[src/rtl/multicycle_controller.sv]
// multicycle_controller
//   FSM sequencer for the shared multicycle RV32I datapath (R-type, I-type ALU,
//   LW, SW, BEQ). Walks each instruction through fetch, decode, execute,
//   memory and write-back steps. Memory steps stall until mem_ready.
//
// Ports
//   clk            rising-edge clock
//   rst            asynchronous active-high reset; forces FETCH and all outputs 0
//   opcode[6:0]    instruction register opcode field (valid from DECODE onward)
//   mem_ready      memory finishes the current read/write this cycle
//   pc_write       unconditional PC load
//   pc_write_cond  PC load qualified by the datapath zero flag
//   pc_source      0 = ALU result, 1 = ALUOut register
//   iord           memory address select: 0 = PC, 1 = ALUOut
//   mem_read       memory read strobe
//   mem_write      memory write strobe
//   ir_write       load IR and old-PC register
//   mem_to_reg     write-back source: 0 = ALUOut, 1 = MDR
//   reg_write      register file write enable
//   alu_src_a[1:0] 00 = PC, 01 = old PC, 10 = rs1
//   alu_src_b[1:0] 00 = rs2, 01 = constant 4, 10 = immediate
//   alu_op[1:0]    00 = add, 01 = subtract, 10 = funct-decoded
//   instr_done     one-cycle pulse in the final cycle of each instruction
//   illegal        (ILLEGAL_TRAP_EN only) held high in HALT until reset
//
// Configuration macro
//   ILLEGAL_TRAP_EN  defined: unknown opcode in DECODE traps to HALT.
//                    undefined: unknown opcode retires as a 2-cycle NOP.

module multicycle_controller (
  input  logic       clk,
  input  logic       rst,
  input  logic [6:0] opcode,
  input  logic       mem_ready,
  output logic       pc_write,
  output logic       pc_write_cond,
  output logic       pc_source,
  output logic       iord,
  output logic       mem_read,
  output logic       mem_write,
  output logic       ir_write,
  output logic       mem_to_reg,
  output logic       reg_write,
  output logic [1:0] alu_src_a,
  output logic [1:0] alu_src_b,
  output logic [1:0] alu_op,
  output logic       instr_done
`ifdef ILLEGAL_TRAP_EN
  ,
  output logic       illegal
`endif
);

  localparam logic [6:0] OP_LOAD   = 7'b0000011;
  localparam logic [6:0] OP_STORE  = 7'b0100011;
  localparam logic [6:0] OP_RTYPE  = 7'b0110011;
  localparam logic [6:0] OP_ITYPE  = 7'b0010011;
  localparam logic [6:0] OP_BRANCH = 7'b1100011;

  typedef enum logic [3:0] {
    S_FETCH,
    S_DECODE,
    S_MEM_ADDR,
    S_MEM_RD,
    S_MEM_WB,
    S_MEM_WR,
    S_EXEC_R,
    S_EXEC_I,
    S_ALU_WB,
    S_BRANCH,
    S_HALT
  } state_e;

  state_e state_q, state_d;
  logic   op_known;

  assign op_known = (opcode == OP_LOAD)  || (opcode == OP_STORE) ||
                    (opcode == OP_RTYPE) || (opcode == OP_ITYPE) ||
                    (opcode == OP_BRANCH);

  always_comb begin
    state_d = state_q;
    case (state_q)
      S_FETCH:    if (mem_ready) state_d = S_DECODE;
      S_DECODE: begin
        case (opcode)
          OP_LOAD, OP_STORE: state_d = S_MEM_ADDR;
          OP_RTYPE:          state_d = S_EXEC_R;
          OP_ITYPE:          state_d = S_EXEC_I;
          OP_BRANCH:         state_d = S_BRANCH;
`ifdef ILLEGAL_TRAP_EN
          default:           state_d = S_HALT;
`else
          default:           state_d = S_FETCH;
`endif
        endcase
      end
      S_MEM_ADDR: state_d = (opcode == OP_LOAD) ? S_MEM_RD : S_MEM_WR;
      S_MEM_RD:   if (mem_ready) state_d = S_MEM_WB;
      S_MEM_WB:   state_d = S_FETCH;
      S_MEM_WR:   if (mem_ready) state_d = S_FETCH;
      S_EXEC_R:   state_d = S_ALU_WB;
      S_EXEC_I:   state_d = S_ALU_WB;
      S_ALU_WB:   state_d = S_FETCH;
      S_BRANCH:   state_d = S_FETCH;
`ifdef ILLEGAL_TRAP_EN
      S_HALT:     state_d = S_HALT;
`endif
      default:    state_d = S_FETCH;
    endcase
  end

  always_ff @(posedge clk or posedge rst) begin
    if (rst) state_q <= S_FETCH;
    else     state_q <= state_d;
  end

  // Outputs decode combinationally from state because several of them must
  // follow mem_ready within the same cycle; rst gates everything to 0 so an
  // abort takes effect before the next edge.
  always_comb begin
    pc_write      = 1'b0;
    pc_write_cond = 1'b0;
    pc_source     = 1'b0;
    iord          = 1'b0;
    mem_read      = 1'b0;
    mem_write     = 1'b0;
    ir_write      = 1'b0;
    mem_to_reg    = 1'b0;
    reg_write     = 1'b0;
    alu_src_a     = 2'b00;
    alu_src_b     = 2'b00;
    alu_op        = 2'b00;
    instr_done    = 1'b0;
`ifdef ILLEGAL_TRAP_EN
    illegal       = 1'b0;
`endif
    if (!rst) begin
      case (state_q)
        S_FETCH: begin
          mem_read  = 1'b1;
          alu_src_b = 2'b01;
          ir_write  = mem_ready;
          pc_write  = mem_ready;
        end
        S_DECODE: begin
          alu_src_a = 2'b01;
          alu_src_b = 2'b10;
`ifndef ILLEGAL_TRAP_EN
          instr_done = ~op_known;
`endif
        end
        S_MEM_ADDR: begin
          alu_src_a = 2'b10;
          alu_src_b = 2'b10;
        end
        S_MEM_RD: begin
          mem_read = 1'b1;
          iord     = 1'b1;
        end
        S_MEM_WB: begin
          reg_write  = 1'b1;
          mem_to_reg = 1'b1;
          instr_done = 1'b1;
        end
        S_MEM_WR: begin
          mem_write  = 1'b1;
          iord       = 1'b1;
          instr_done = mem_ready;
        end
        S_EXEC_R: begin
          alu_src_a = 2'b10;
          alu_op    = 2'b10;
        end
        S_EXEC_I: begin
          alu_src_a = 2'b10;
          alu_src_b = 2'b10;
          alu_op    = 2'b10;
        end
        S_ALU_WB: begin
          reg_write  = 1'b1;
          instr_done = 1'b1;
        end
        S_BRANCH: begin
          alu_src_a     = 2'b10;
          alu_op        = 2'b01;
          pc_write_cond = 1'b1;
          pc_source     = 1'b1;
          instr_done    = 1'b1;
        end
`ifdef ILLEGAL_TRAP_EN
        S_HALT: illegal = 1'b1;
`endif
        default: ;
      endcase
    end
  end

`ifdef ILLEGAL_TRAP_EN
  // op_known only matters for the NOP path.
  logic unused_op_known;
  assign unused_op_known = op_known;
`endif

endmodule

[config.mk]
export PLATFORM = asap7
export DESIGN_NAME = multicycle_controller
export DESIGN_NICKNAME = d
export VERILOG_FILES = /design/src/rtl/multicycle_controller.sv
export SDC_FILE = /design/constraint.sdc
export NUM_CORES = 1
export LEC_CHECK = 0
export ABC_AREA = 1
export ABC_CLOCK_PERIOD_IN_PS = 155
export BUFFER_PORTS_ARGS = -buffer_cell BUFx2_ASAP7_75t_R
export CAP_MARGIN = 0
export CELL_PAD_IN_SITES_DETAIL_PLACEMENT = 2
export CELL_PAD_IN_SITES_GLOBAL_PLACEMENT = 2
export CORE_UTILIZATION = 26
export CORNER = BC
export DETAILED_ROUTE_END_ITERATION = 8
export PLACE_DENSITY = 0.84
export SYNTH_ARGS = -nofsm -noshare
export SYNTH_HDL_FRONTEND = slang
export SYNTH_SLANG_ARGS = --single-unit
[constraint.sdc]
# times in ps, capacitances in fF
create_clock -name clk -period 155 [get_ports clk]
set_input_delay 23.25 -clock clk [delete_from_list [all_inputs] [get_ports clk]]
set_output_delay 23.25 -clock clk [all_outputs]
set_load 1 [all_outputs]
==> results of run 1 <==
-- placed cells by master (no fill, tap or decap), types with 2 or more instances in the layout --
cell,instances
BUFx3,30
OA21x2,4
AND3x1,6
DFFASRHQNx1,4
NOR2x1,8
NAND3x1,2
NOR2x2,4
NAND2x2,7
INVx1,8
BUFx6f,6
INVx2,2
AND2x2,5
BUFx2,20
AOI21x1,3
TIEHIx1,4
NAND2x1,7
OAI21x1,4
-- area by class of cell --
class	count	area, sq um
multi-input cells	59	6.49
fillers	257	18.0
well taps	42	1.22
flip-flops and latches	4	1.52
repair buffers	53	4.74
inverters	12	0.685
clock buffers	3	0.219
tie cells	4	0.175
-- stage by stage --
step,util (%),setup slack (ps)
after floorplan,-,-2.41
after global placement,40.7,-11.1
after detailed placement,40.7,-13.8
after CTS,45.0,-38.9
after global routing,45.5,-45.9
final,45.5,-41.7
-- worst reg2reg max path: cells and delay by family (launching register included) --
kind            cells  stage delay, ps
compound gates      2              17
simple gates        3              32
flops               1              57
buf+inv             5              65
-- cell families after synthesis --
logic type	Yosys count
buffers and inverters	17
DFF	4
other	1
AOI/OAI and AO/OA	16
and+or+nand+nor	43
-- where the power goes --
part / leakage, nW / internal [mW] / total (mW) / switching, mW
sequential: 0.418 / 0.0369 / 0.0503 / 0.0134
combinational: 10.6 / 0.157 / 0.286 / 0.130
clock: 0.130 / 0.0254 / 0.0392 / 0.0137
-- per-layer routing --
layer	vias up	track usage (%)	share of wire, %
M3	32	14.1	55
M4	8	1.39	6.1
M1	365	-	-
M7	-	0	0
M6	0	0	0
M5	0	1.08	2.5
M2	464	10.6	36
-- timing repair --
item,in CTS,in global routing
setup buffers,9,2
pin swaps,9,3
gates resized for setup,15,0
setup endpoints to repair,19,20
endpoints found under the hold margin,0,0
-- final timing paths --
kind	cells past startpoint	endpoint	start
worst max-delay path	7	iord	state_q[2]
worst min register to register	2	state_q[2]	state_q[2]
worst max register to register	10	state_q[2]	state_q[2]
min in group clk	3	state_q[1]	opcode[6]
worst min-delay path	2	state_q[1]	rst
max in group asynchronous	2	state_q[2]	rst
==> key figures, run 1 <==
Logic synthesis
  • Yosys top cell by area: DFFASRHQNx1
  • Top-count cell post-synth: NOR2x1
  • Synth Instances: 81
  • Synth warnings: 1
  • Synth top cells by count: 10 x NOR2x1, 9 x INVx1, 9 x NAND2x1
  • Area contributors post-synth: DFFASRHQNx1 17%, NOR2x1 9.7%, NAND2x1 8.8%
  • Adder-cell share of the synthesized area: 0%
  • Synthesized area: 8.98 sq um
  • Post-synth ARST share: 100%
  • Simple-gate share of the synthesized area: approximately half
  • Post-synthesis sequential area ratio: 16.9%
  • Largest family of logic cells by synthesized area: simple AND/OR/NAND/NOR gates
  • Xor/xnor share of the synthesized area: 0%
  • Ys flop type: DFFASRHQNx1
  • Yosys cell types: 26
  • Yosys top cell area share: ~17%
  • Synth Register Bits: 4
  • Post-synthesis compound-gate area fraction: between 20 and 25%
  • Post-synthesis average cell area: around 0.11 sq um

Place
  • Dpl hpwl: around 210 um
  • Placed inst area: between 10 and 15 sq um
  • Placed Cells: ~170
  • # port buffers: 25
  • Routability cong.: ~0.46

Detailed routing
  • WL M4: between 15 and 20 um
  • Initial DRT Pass Iterations: 2
  • DRC: 0
  • Routed Antenna Nets: 0
  • DRT iter0 DRCs: 15
  • M2 wire length: slightly below 100 um
  • Vias per cell: about 5
  • Vias: between 800 and 900
  • WL M3: between 150 and 200 um
  • Routed WL: 277 um
  • Routed len/inst: ~1.6 um

Finish
  • Largest regs: state_q: 4 flops
  • Max reg flops: 4
  • Layout cell share with drive strength beyond 1: approximately 62%
  • Antenna Cells: 0
  • Final Non-Filler Cells: roughly 180
  • Final Instance Area: roughly 15 sq um
  • Reg with most FFs: state_q
  • Final #Nets: about 150
  • Area Growth Syn to Fin: 67.5%

Floorplanning
  • Die height: roughly 7.9 um
  • IO Pins: 26
  • Full die area: slightly above 60 sq um
  • Die W: 7.88 um
  • Core area: ~33 sq um
  • Starting Density: between 20 and 30%
  • Row cnt: 21

GRT
  • Vias in the first global route: between 900 and 1000
  • Global Route Usage Sum: 5.70%
  • Largest net degree at the start of global routing: 14
  • Overflow after GRT: 0
  • Global-route wire length before repair: 450 um

Timing
  • Fin. Hold Viols: 0
  • Tmin final: 197 ps
  • Period utilization: 127%
  • Relative slew slack: between 80% and 90%
  • Worst-Margin Slew: roughly 46 ps
  • RSZ-0062 raised after global routing: yes
  • Maximum clock rate: ~5100 MHz
  • Worst Skew: slightly below 0.7 ps
  • Final setup margin: -41.7 ps
  • Slew Viols, Final: 0
  • Total Negative Setup Slacks: -591 ps
  • Fin Hold WS: between 10 and 15 ps
  • Final setup viols: 19

Critical path
  • Max stage delay on crit path: around 58 ps
  • Crit start category: flip-flop
  • Critical-path maximum fanout: 4
  • CP Class: flip-flop to primary output
  • Worst path cell trace: NAND2x2 -> INVx3 -> BUFx6f -> NAND2x2 -> NAND2x2 -> AND2x2 -> BUFx3
  • R2r setup slk: -29 ps
  • Most used cell, CP: NAND2x2
  • Slowest cell on crit path: DFFASRHQNx1
  • Worst Path Required: 132 ps
  • Crit path DAT: around 170 ps
  • Cell family with most CP delay: flip-flops
  • CP Capture Type: primary output
  • Worst Path Buf+Inv: 3

Power
  • Tot Pwr: about 380 uW
  • Peak supply drop: about 13 mV
  • Power density over cell area: about 25000 nW/um^2
  • Leak Pwr: 11.2 nW

CTS
  • Hold_buf cts: 0
  • Clock Root Buffer: BUFx2
  • Htree depth: 1
  • CTS tree: built
  • Num CTS Buffers: 3
  • Worst-Skew Late Latency: around 24 ps
  • Reg clk slew, reported paths: slightly below 7 ps
  • Clk buf depth: 2
  • CTS sink cnt: 4

Status
  • Failing checks: negative setup slack
  • Status: finished with violations

Run
  • Maxcap violations: 0

Hold path
  • Min-Delay Path Class: input port to async pin
Note: power is estimated with default switching activity, not from simulation.
==> inputs of run 2 (changes only) <==
--- a/config.mk
+++ b/config.mk
@@ -18,3 +18,4 @@
 export SYNTH_ARGS = -nofsm -noshare
 export SYNTH_HDL_FRONTEND = slang
 export SYNTH_SLANG_ARGS = --single-unit
+export TNS_END_PERCENT = 5
==> run 2 against run 1 <==
Compared with the run above:
- the flow still finishes with violations (negative setup slack)
- core utilization decreased by 1.9 points
- cell count decreased by 4.0%
- setup slack improved by 3.1 ps
- register-to-register slack improved by 17 ps
- critical path type unchanged
- critical endpoint is now alu_src_a[1]
==> key figures, run 2 (synthesis gave the netlist of run 1 again) <==
Critical path
  • Worst Path Required: 132 ps (about the same)
  • Worst setup startpoint: state_q[2] (unchanged)
  • FF-to-FF Start: state_q[2] (unchanged)
  • CP Capture Type: primary output (unchanged)
  • CP Class: flip-flop to primary output (unchanged)
  • Crit start category: flip-flop (unchanged)
  • Crit path DAT: 170 ps (was 173 ps)
  • Critical-path maximum fanout: 4 (unchanged)

Detailed routing
  • Routed Antenna Nets: 0 (unchanged)
  • Routed len/inst: 1.37 um (was 1.56 um)
  • Highest metal used: M5 (unchanged)
  • M2 wire length: 83 um (was 99 um)
  • DRT iter0 DRCs: 12 (was 15)
  • DRC: 0 (unchanged)
  • Vias per cell: 4.78 (was 4.91)
  • WL M3: 124 um (was 152 um)
  • Vias: 812 (was 869)
  • Initial DRT Pass Iterations: 2 (unchanged)
  • Routed WL: 233 um (was 277 um)
  • WL M4: 18 um (was 17 um)

CTS
  • Hold_buf cts: 0 (unchanged)
  • Htree depth: 1 (unchanged)
  • CTS tree: built (unchanged)
  • CTS sink cnt: 4 (unchanged)
  • Num CTS Buffers: 3 (unchanged)
  • Worst-Skew Late Latency: 24 ps (about the same)
  • Clock Root Buffer: BUFx2 (unchanged)
  • Clk buf depth: 2 (unchanged)
  • Reg clk slew, reported paths: 7 ps (about the same)

Place
  • # port buffers: 25 (unchanged)
  • Routability cong.: 0.460 (unchanged)
  • Dpl hpwl: 215 um (unchanged)

Finish
  • Largest regs: state_q: 4 flops (unchanged)
  • Commonest cells after routing, fill and taps aside: 23 x BUFx3, 21 x BUFx2, 9 x NOR2x1, 8 x INVx1 (was 30 x BUFx3, 20 x BUFx2, 8 x NOR2x1, 8 x INVx1)
  • Layout cell share with drive strength beyond 1: 60.2% (was 62.2%)
  • Max reg flops: 4 (unchanged)
  • Antenna Cells: 0 (unchanged)
  • Commonest non-fill, non-tap cell in the layout: BUFx3 (unchanged)
  • Area Growth Syn to Fin: 60.6% (was 67.5%)
  • Reg with most FFs: state_q (unchanged)
  • Final #Nets: 140 (was 147)

Timing
  • Final setup margin: -38.6 ps (was -41.7 ps)
  • Worst Skew: 0.673 ps (was 0.696 ps)
  • Maximum clock rate: 5160 MHz (was 5080 MHz)
  • Total Negative Setup Slacks: -516 ps (was -591 ps)
  • Worst-Margin Slew: 44.7 ps (was 46.1 ps)
  • RSZ-0062 raised after global routing: yes (unchanged)
  • Slew Viols, Final: 0 (unchanged)
  • Final setup viols: 19 (unchanged)
  • Fin. Hold Viols: 0 (unchanged)
  • Tmin final: 194 ps (was 197 ps)
  • Fin Hold WS: 13.8 ps (was 14.5 ps)
  • Period utilization: 125% (was 127%)
  • Relative slew slack: 86.0% (was 85.6%)

Floorplanning
  • Full die area: 62.0 sq um (unchanged)
  • Core area: 33.1 sq um (unchanged)
  • Row cnt: 21 (unchanged)
  • Starting Density: 27.2% (unchanged)
  • Die height: 7.88 um (unchanged)
  • IO Pins: 26 (unchanged)
  • Die W: 7.88 um (unchanged)

Hold path
  • Min-Delay Path Class: input port to async pin (unchanged)

GRT
  • Largest net degree at the start of global routing: 14 (unchanged)
  • Global-route wire length before repair: 393 um (was 450 um)
  • Overflow after GRT: 0 (unchanged)
  • Vias in the first global route: 900 (was 980)
  • Global Route Usage Sum: 4.96% (was 5.70%)

Power
  • Leak Pwr: 10.4 nW (was 11.2 nW)
  • Tot Pwr: 333 uW (was 376 uW)
  • Peak supply drop: 9.34 mV (was 13.4 mV)
  • Power density over cell area: 23100 nW/um^2 (was 25000 nW/um^2)

Status
  • Status: finished with violations (unchanged)
  • Failing checks: negative setup slack (unchanged)

Run
  • Maxcap violations: 0 (unchanged)
-- run 2: critical path, stage by stage (launching register included) --
cell and delay (ps):
DFFASRHQNx1 57, NAND2x2 19, INVx3 9, NAND2x1 12
NOR2x1 14, OA21x2 20, BUFx2 13
-- run 2: cell type report --
cell class	instances	area, sq um
Timing Repair Buffer	46	4.05
Clock buffer	3	0.219
Sequential cell	4	1.52
Tie cell	4	0.175
Fill cell	240	18.6
Inverter	12	0.685
Tap cell	42	1.22
Multi-Input combinational cell	59	6.55
-- run 2: worst paths after layout --
check / cells after the start / slack [ps] / endpoint
min: 2 / 14 / state_q[2]
max reg2reg: 8 / -13 / state_q[2]
max: 6 / -39 / alu_src_a[1]
max in group asynchronous: 2 / 128 / state_q[0]
min reg2reg: 2 / 71 / state_q[2]
min in group clk: 3 / 21 / state_q[1]
-- run 2: repair_timing --
item | in CTS | in global routing
gates resized for setup | 9 | 4
pin swaps | 7 | 2
setup buffers | 2 | 0
endpoints found under the setup margin | 19 | 19
-- run 2: per-layer routing --
layer | vias up | GRT usage [%]
M1 | 351 | -
M2 | 421 | 9.32
M3 | 32 | 11.8
M4 | 8 | 1.46
M5 | 0 | 1.22
M6 | 0 | 0
M7 | - | 0
-- run 2: power by group --
group / leakage [nW] / total, mW / internal [mW] / switching, mW
clock: 0.130 / 0.0392 / 0.0254 / 0.0138
combinational: 9.84 / 0.244 / 0.129 / 0.114
sequential: 0.418 / 0.0501 / 0.0369 / 0.0132
total: 10.4 / 0.333 / 0.192 / 0.141
-- run 2: stage by stage --
step | cells | setup slack [ps] | area [sq um] | util, %
after floorplan | 84 | -2.41 | 9.14 | -
after global placement | 165 | -11.1 | 13.5 | 40.7
after detailed placement | 165 | -13.8 | 13.5 | 40.7
after CTS | 170 | -39.3 | 14.2 | 42.9
after global routing | 170 | -44.9 | 14.4 | 43.6
final | 170 | -38.6 | 14.4 | 43.6
==> inputs of run 3 (changes only) <==
--- a/config.mk
+++ b/config.mk
@@ -14,7 +14,7 @@
 export CORE_UTILIZATION = 26
 export CORNER = BC
 export DETAILED_ROUTE_END_ITERATION = 8
-export PLACE_DENSITY = 0.84
+export PLACE_DENSITY = 0.85
 export SYNTH_ARGS = -nofsm -noshare
 export SYNTH_HDL_FRONTEND = slang
 export SYNTH_SLANG_ARGS = --single-unit
==> run 3 against run 2 <==
Compared with the run above:
- the flow still finishes with violations (negative setup slack)
- maximum frequency about the same
- critical path depth up 1
- first-iteration DRC count down 25%
- hold slack worse by 2.4 ps
- count of clock-buffer cells in the layout unchanged
- power about the same
- cell count down 0.59%
- combinational power about the same
- largest power group unchanged
- design area down 1.7%
==> key figures, run 3 (synthesis gave the netlist of run 1 again) <==
Timing
  • Worst-Margin Slew: 44.5 ps (was 44.7 ps)
  • Final setup viols: 19 (unchanged)
  • Slew Viols, Final: 0 (unchanged)
  • Worst Skew: 0.743 ps (was 0.673 ps)
  • Final setup margin: -38.5 ps (was -38.6 ps)
  • Maximum clock rate: 5170 MHz (was 5160 MHz)
  • Fin. Hold Viols: 0 (unchanged)
  • Tmin final: 193 ps (was 194 ps)
  • Fin Hold WS: 11.5 ps (was 13.8 ps)
  • Period utilization: 125% (about the same)
  • Relative slew slack: 86.1% (was 86.0%)
  • RSZ-0062 raised after global routing: yes (unchanged)

Power
  • Share of power burned in the clock network: 11.9% (was 11.8%)
  • Int Power: 189 uW (was 192 uW)
  • Comb power frac: 73.4% (was 73.2%)
  • Psw: 143 uW (was 141 uW)
  • Peak supply drop: 9.92 mV (was 9.34 mV)
  • Power density over cell area: 23500 nW/um^2 (was 23100 nW/um^2)
  • Sequential share of power: 14.7% (was 15.0%)
  • Sw frac: 43.1% (was 42.5%)
  • Leak Pwr: 10.0 nW (was 10.4 nW)

Critical path
  • Cell family with most CP delay: simple AND/OR/NAND/NOR gates (was flip-flops)
  • Worst path cell trace: NAND2x2 -> INVx3 -> BUFx6f -> NAND2x2 -> NAND2x2 -> AND2x2 -> BUFx2 (was NAND2x2 -> INVx3 -> NAND2x1 -> NOR2x1 -> OA21x2 -> BUFx2)
  • Crit path DAT: 170 ps (about the same)
  • Critical-path maximum fanout: 3 (was 4)
  • Slowest cell on crit path: DFFASRHQNx1 (unchanged)
  • Max stage delay on crit path: 52 ps (was 57 ps)
  • Crit start category: flip-flop (unchanged)
  • CP Capture Type: primary output (unchanged)
  • CP Class: flip-flop to primary output (unchanged)
  • Most used cell, CP: NAND2x2
  • Worst Path Required: 132 ps (about the same)
  • Worst Path Buf+Inv: 3 (was 2)

Finish
  • Commonest cells after routing, fill and taps aside: 25 x BUFx3, 20 x BUFx2, 9 x NOR2x1, 8 x INVx1, 8 x NAND2x1 (was 23 x BUFx3, 21 x BUFx2, 9 x NOR2x1, 8 x INVx1)
  • Area Growth Syn to Fin: 57.8% (was 60.6%)
  • Final Instance Area: 14.2 sq um (was 14.4 sq um)
  • Final Non-Filler Cells: 169 (was 170)
  • Antenna Cells: 0 (unchanged)
  • Utilization after layout: 42.9% (was 43.6%)
  • Reg with most FFs: state_q (unchanged)
  • Largest regs: state_q: 4 flops (unchanged)
  • Layout cell share with drive strength beyond 1: 59.1% (was 60.2%)
  • Final #Nets: 139 (was 140)
  • Commonest non-fill, non-tap cell in the layout: BUFx3 (unchanged)
  • Max reg flops: 4 (unchanged)

Floorplanning
  • Die W: 7.88 um (unchanged)
  • Full die area: 62.0 sq um (unchanged)
  • Starting Density: 27.2% (unchanged)
  • Die height: 7.88 um (unchanged)
  • IO Pins: 26 (unchanged)
  • Row cnt: 21 (unchanged)
  • Core area: 33.1 sq um (unchanged)

CTS
  • Clock Root Buffer: BUFx2 (unchanged)
  • CTS tree: built (unchanged)
  • Num CTS Buffers: 3 (unchanged)
  • Worst-Skew Late Latency: 25 ps (was 24 ps)
  • CTS sink cnt: 4 (unchanged)
  • Clk buf depth: 2 (unchanged)
  • Hold_buf cts: 0 (unchanged)
  • Htree depth: 1 (unchanged)
  • Reg clk slew, reported paths: 7 ps (about the same)

GRT
  • Global-route wire length before repair: 395 um (was 393 um)
  • Global Route Usage Sum: 5.04% (was 4.96%)
  • Largest net degree at the start of global routing: 14 (unchanged)
  • Vias in the first global route: 890 (was 900)
  • Overflow after GRT: 0 (unchanged)

Hold path
  • Min-Delay Path Class: input port to async pin (unchanged)

Detailed routing
  • Initial DRT Pass Iterations: 2 (unchanged)
  • DRC: 0 (unchanged)
  • Vias per cell: 4.72 (was 4.78)
  • Routed WL: 237 um (was 233 um)
  • M2 wire length: 88 um (was 83 um)
  • Routed Antenna Nets: 0 (unchanged)
  • DRT iter0 DRCs: 9 (was 12)
  • Vias: 798 (was 812)
  • WL M4: 19 um (was 18 um)
  • Highest metal used: M5 (unchanged)
  • Routed len/inst: 1.40 um (was 1.37 um)
  • WL M3: 121 um (was 124 um)

Place
  • Placed inst area: 13.4 sq um (was 13.5 sq um)
  • # port buffers: 25 (unchanged)
  • Place WS: -17.1 ps (was -13.8 ps)
  • Dpl hpwl: 209 um (was 215 um)
  • Placed Cells: 164 (was 165)
  • Routability cong.: 0.460 (about the same)

Status
  • Failing checks: negative setup slack (unchanged)
  • Status: finished with violations (unchanged)

Run
  • Maxcap violations: 0 (unchanged)
-- run 3: path summary, 6_finish.rpt --
| check | from | endpoint | slack (ps) | cells past startpoint |
|---|---|---|---|---|
| worst max-delay path | state_q[3] | iord | -38 | 7 |
| worst min-delay path | rst | state_q[3] | 11 | 2 |
| worst max register to register | state_q[0] | state_q[2] | -12 | 8 |
| worst min register to register | state_q[2] | state_q[2] | 70 | 3 |
| max in group asynchronous | rst | state_q[0] | 131 | 2 |
| min in group clk | opcode[6] | state_q[1] | 21 | 3 |
-- run 3: per-stage QoR --
step                total power, mW  setup TNS (ps)
floorplan                     0.207           -7.41
global placement              0.281            -115
detailed placement            0.285            -158
CTS                           0.335            -499
global route                  0.346            -566
finish                        0.333            -473
-- run 3: repair_timing --
action | CTS | global route
resized for setup | 6 | 5
setup buffers | 2 | 0
pin swaps | 7 | 2
setup endpoints to repair | 19 | 19
-- run 3: cell type report --
type	instances	area, sq um
multi-input cells	59	6.49
tie cells	4	0.175
clock buffers	3	0.219
fillers	229	18.9
flip-flops and latches	4	1.52
repair buffers	45	3.86
inverters	12	0.685
well taps	42	1.22
-- run 3: per-layer routing --
layer  up-vias  GRT usage [%]
M1         349              -
M2         403           9.50
M3          36           11.9
M4          10           1.32
M5           0           1.59
M6           0              0
M7           -              0
-- run 3: power by group through the flow --
stage	registers (mW)	logic, mW	clock network [mW]
after floorplan	0.0422	0.164	0
after global routing	0.0495	0.255	0.0417
after global placement	0.0510	0.230	0
final	0.0488	0.244	0.0398
after CTS	0.0491	0.246	0.0401
after detailed placement	0.0513	0.233	0
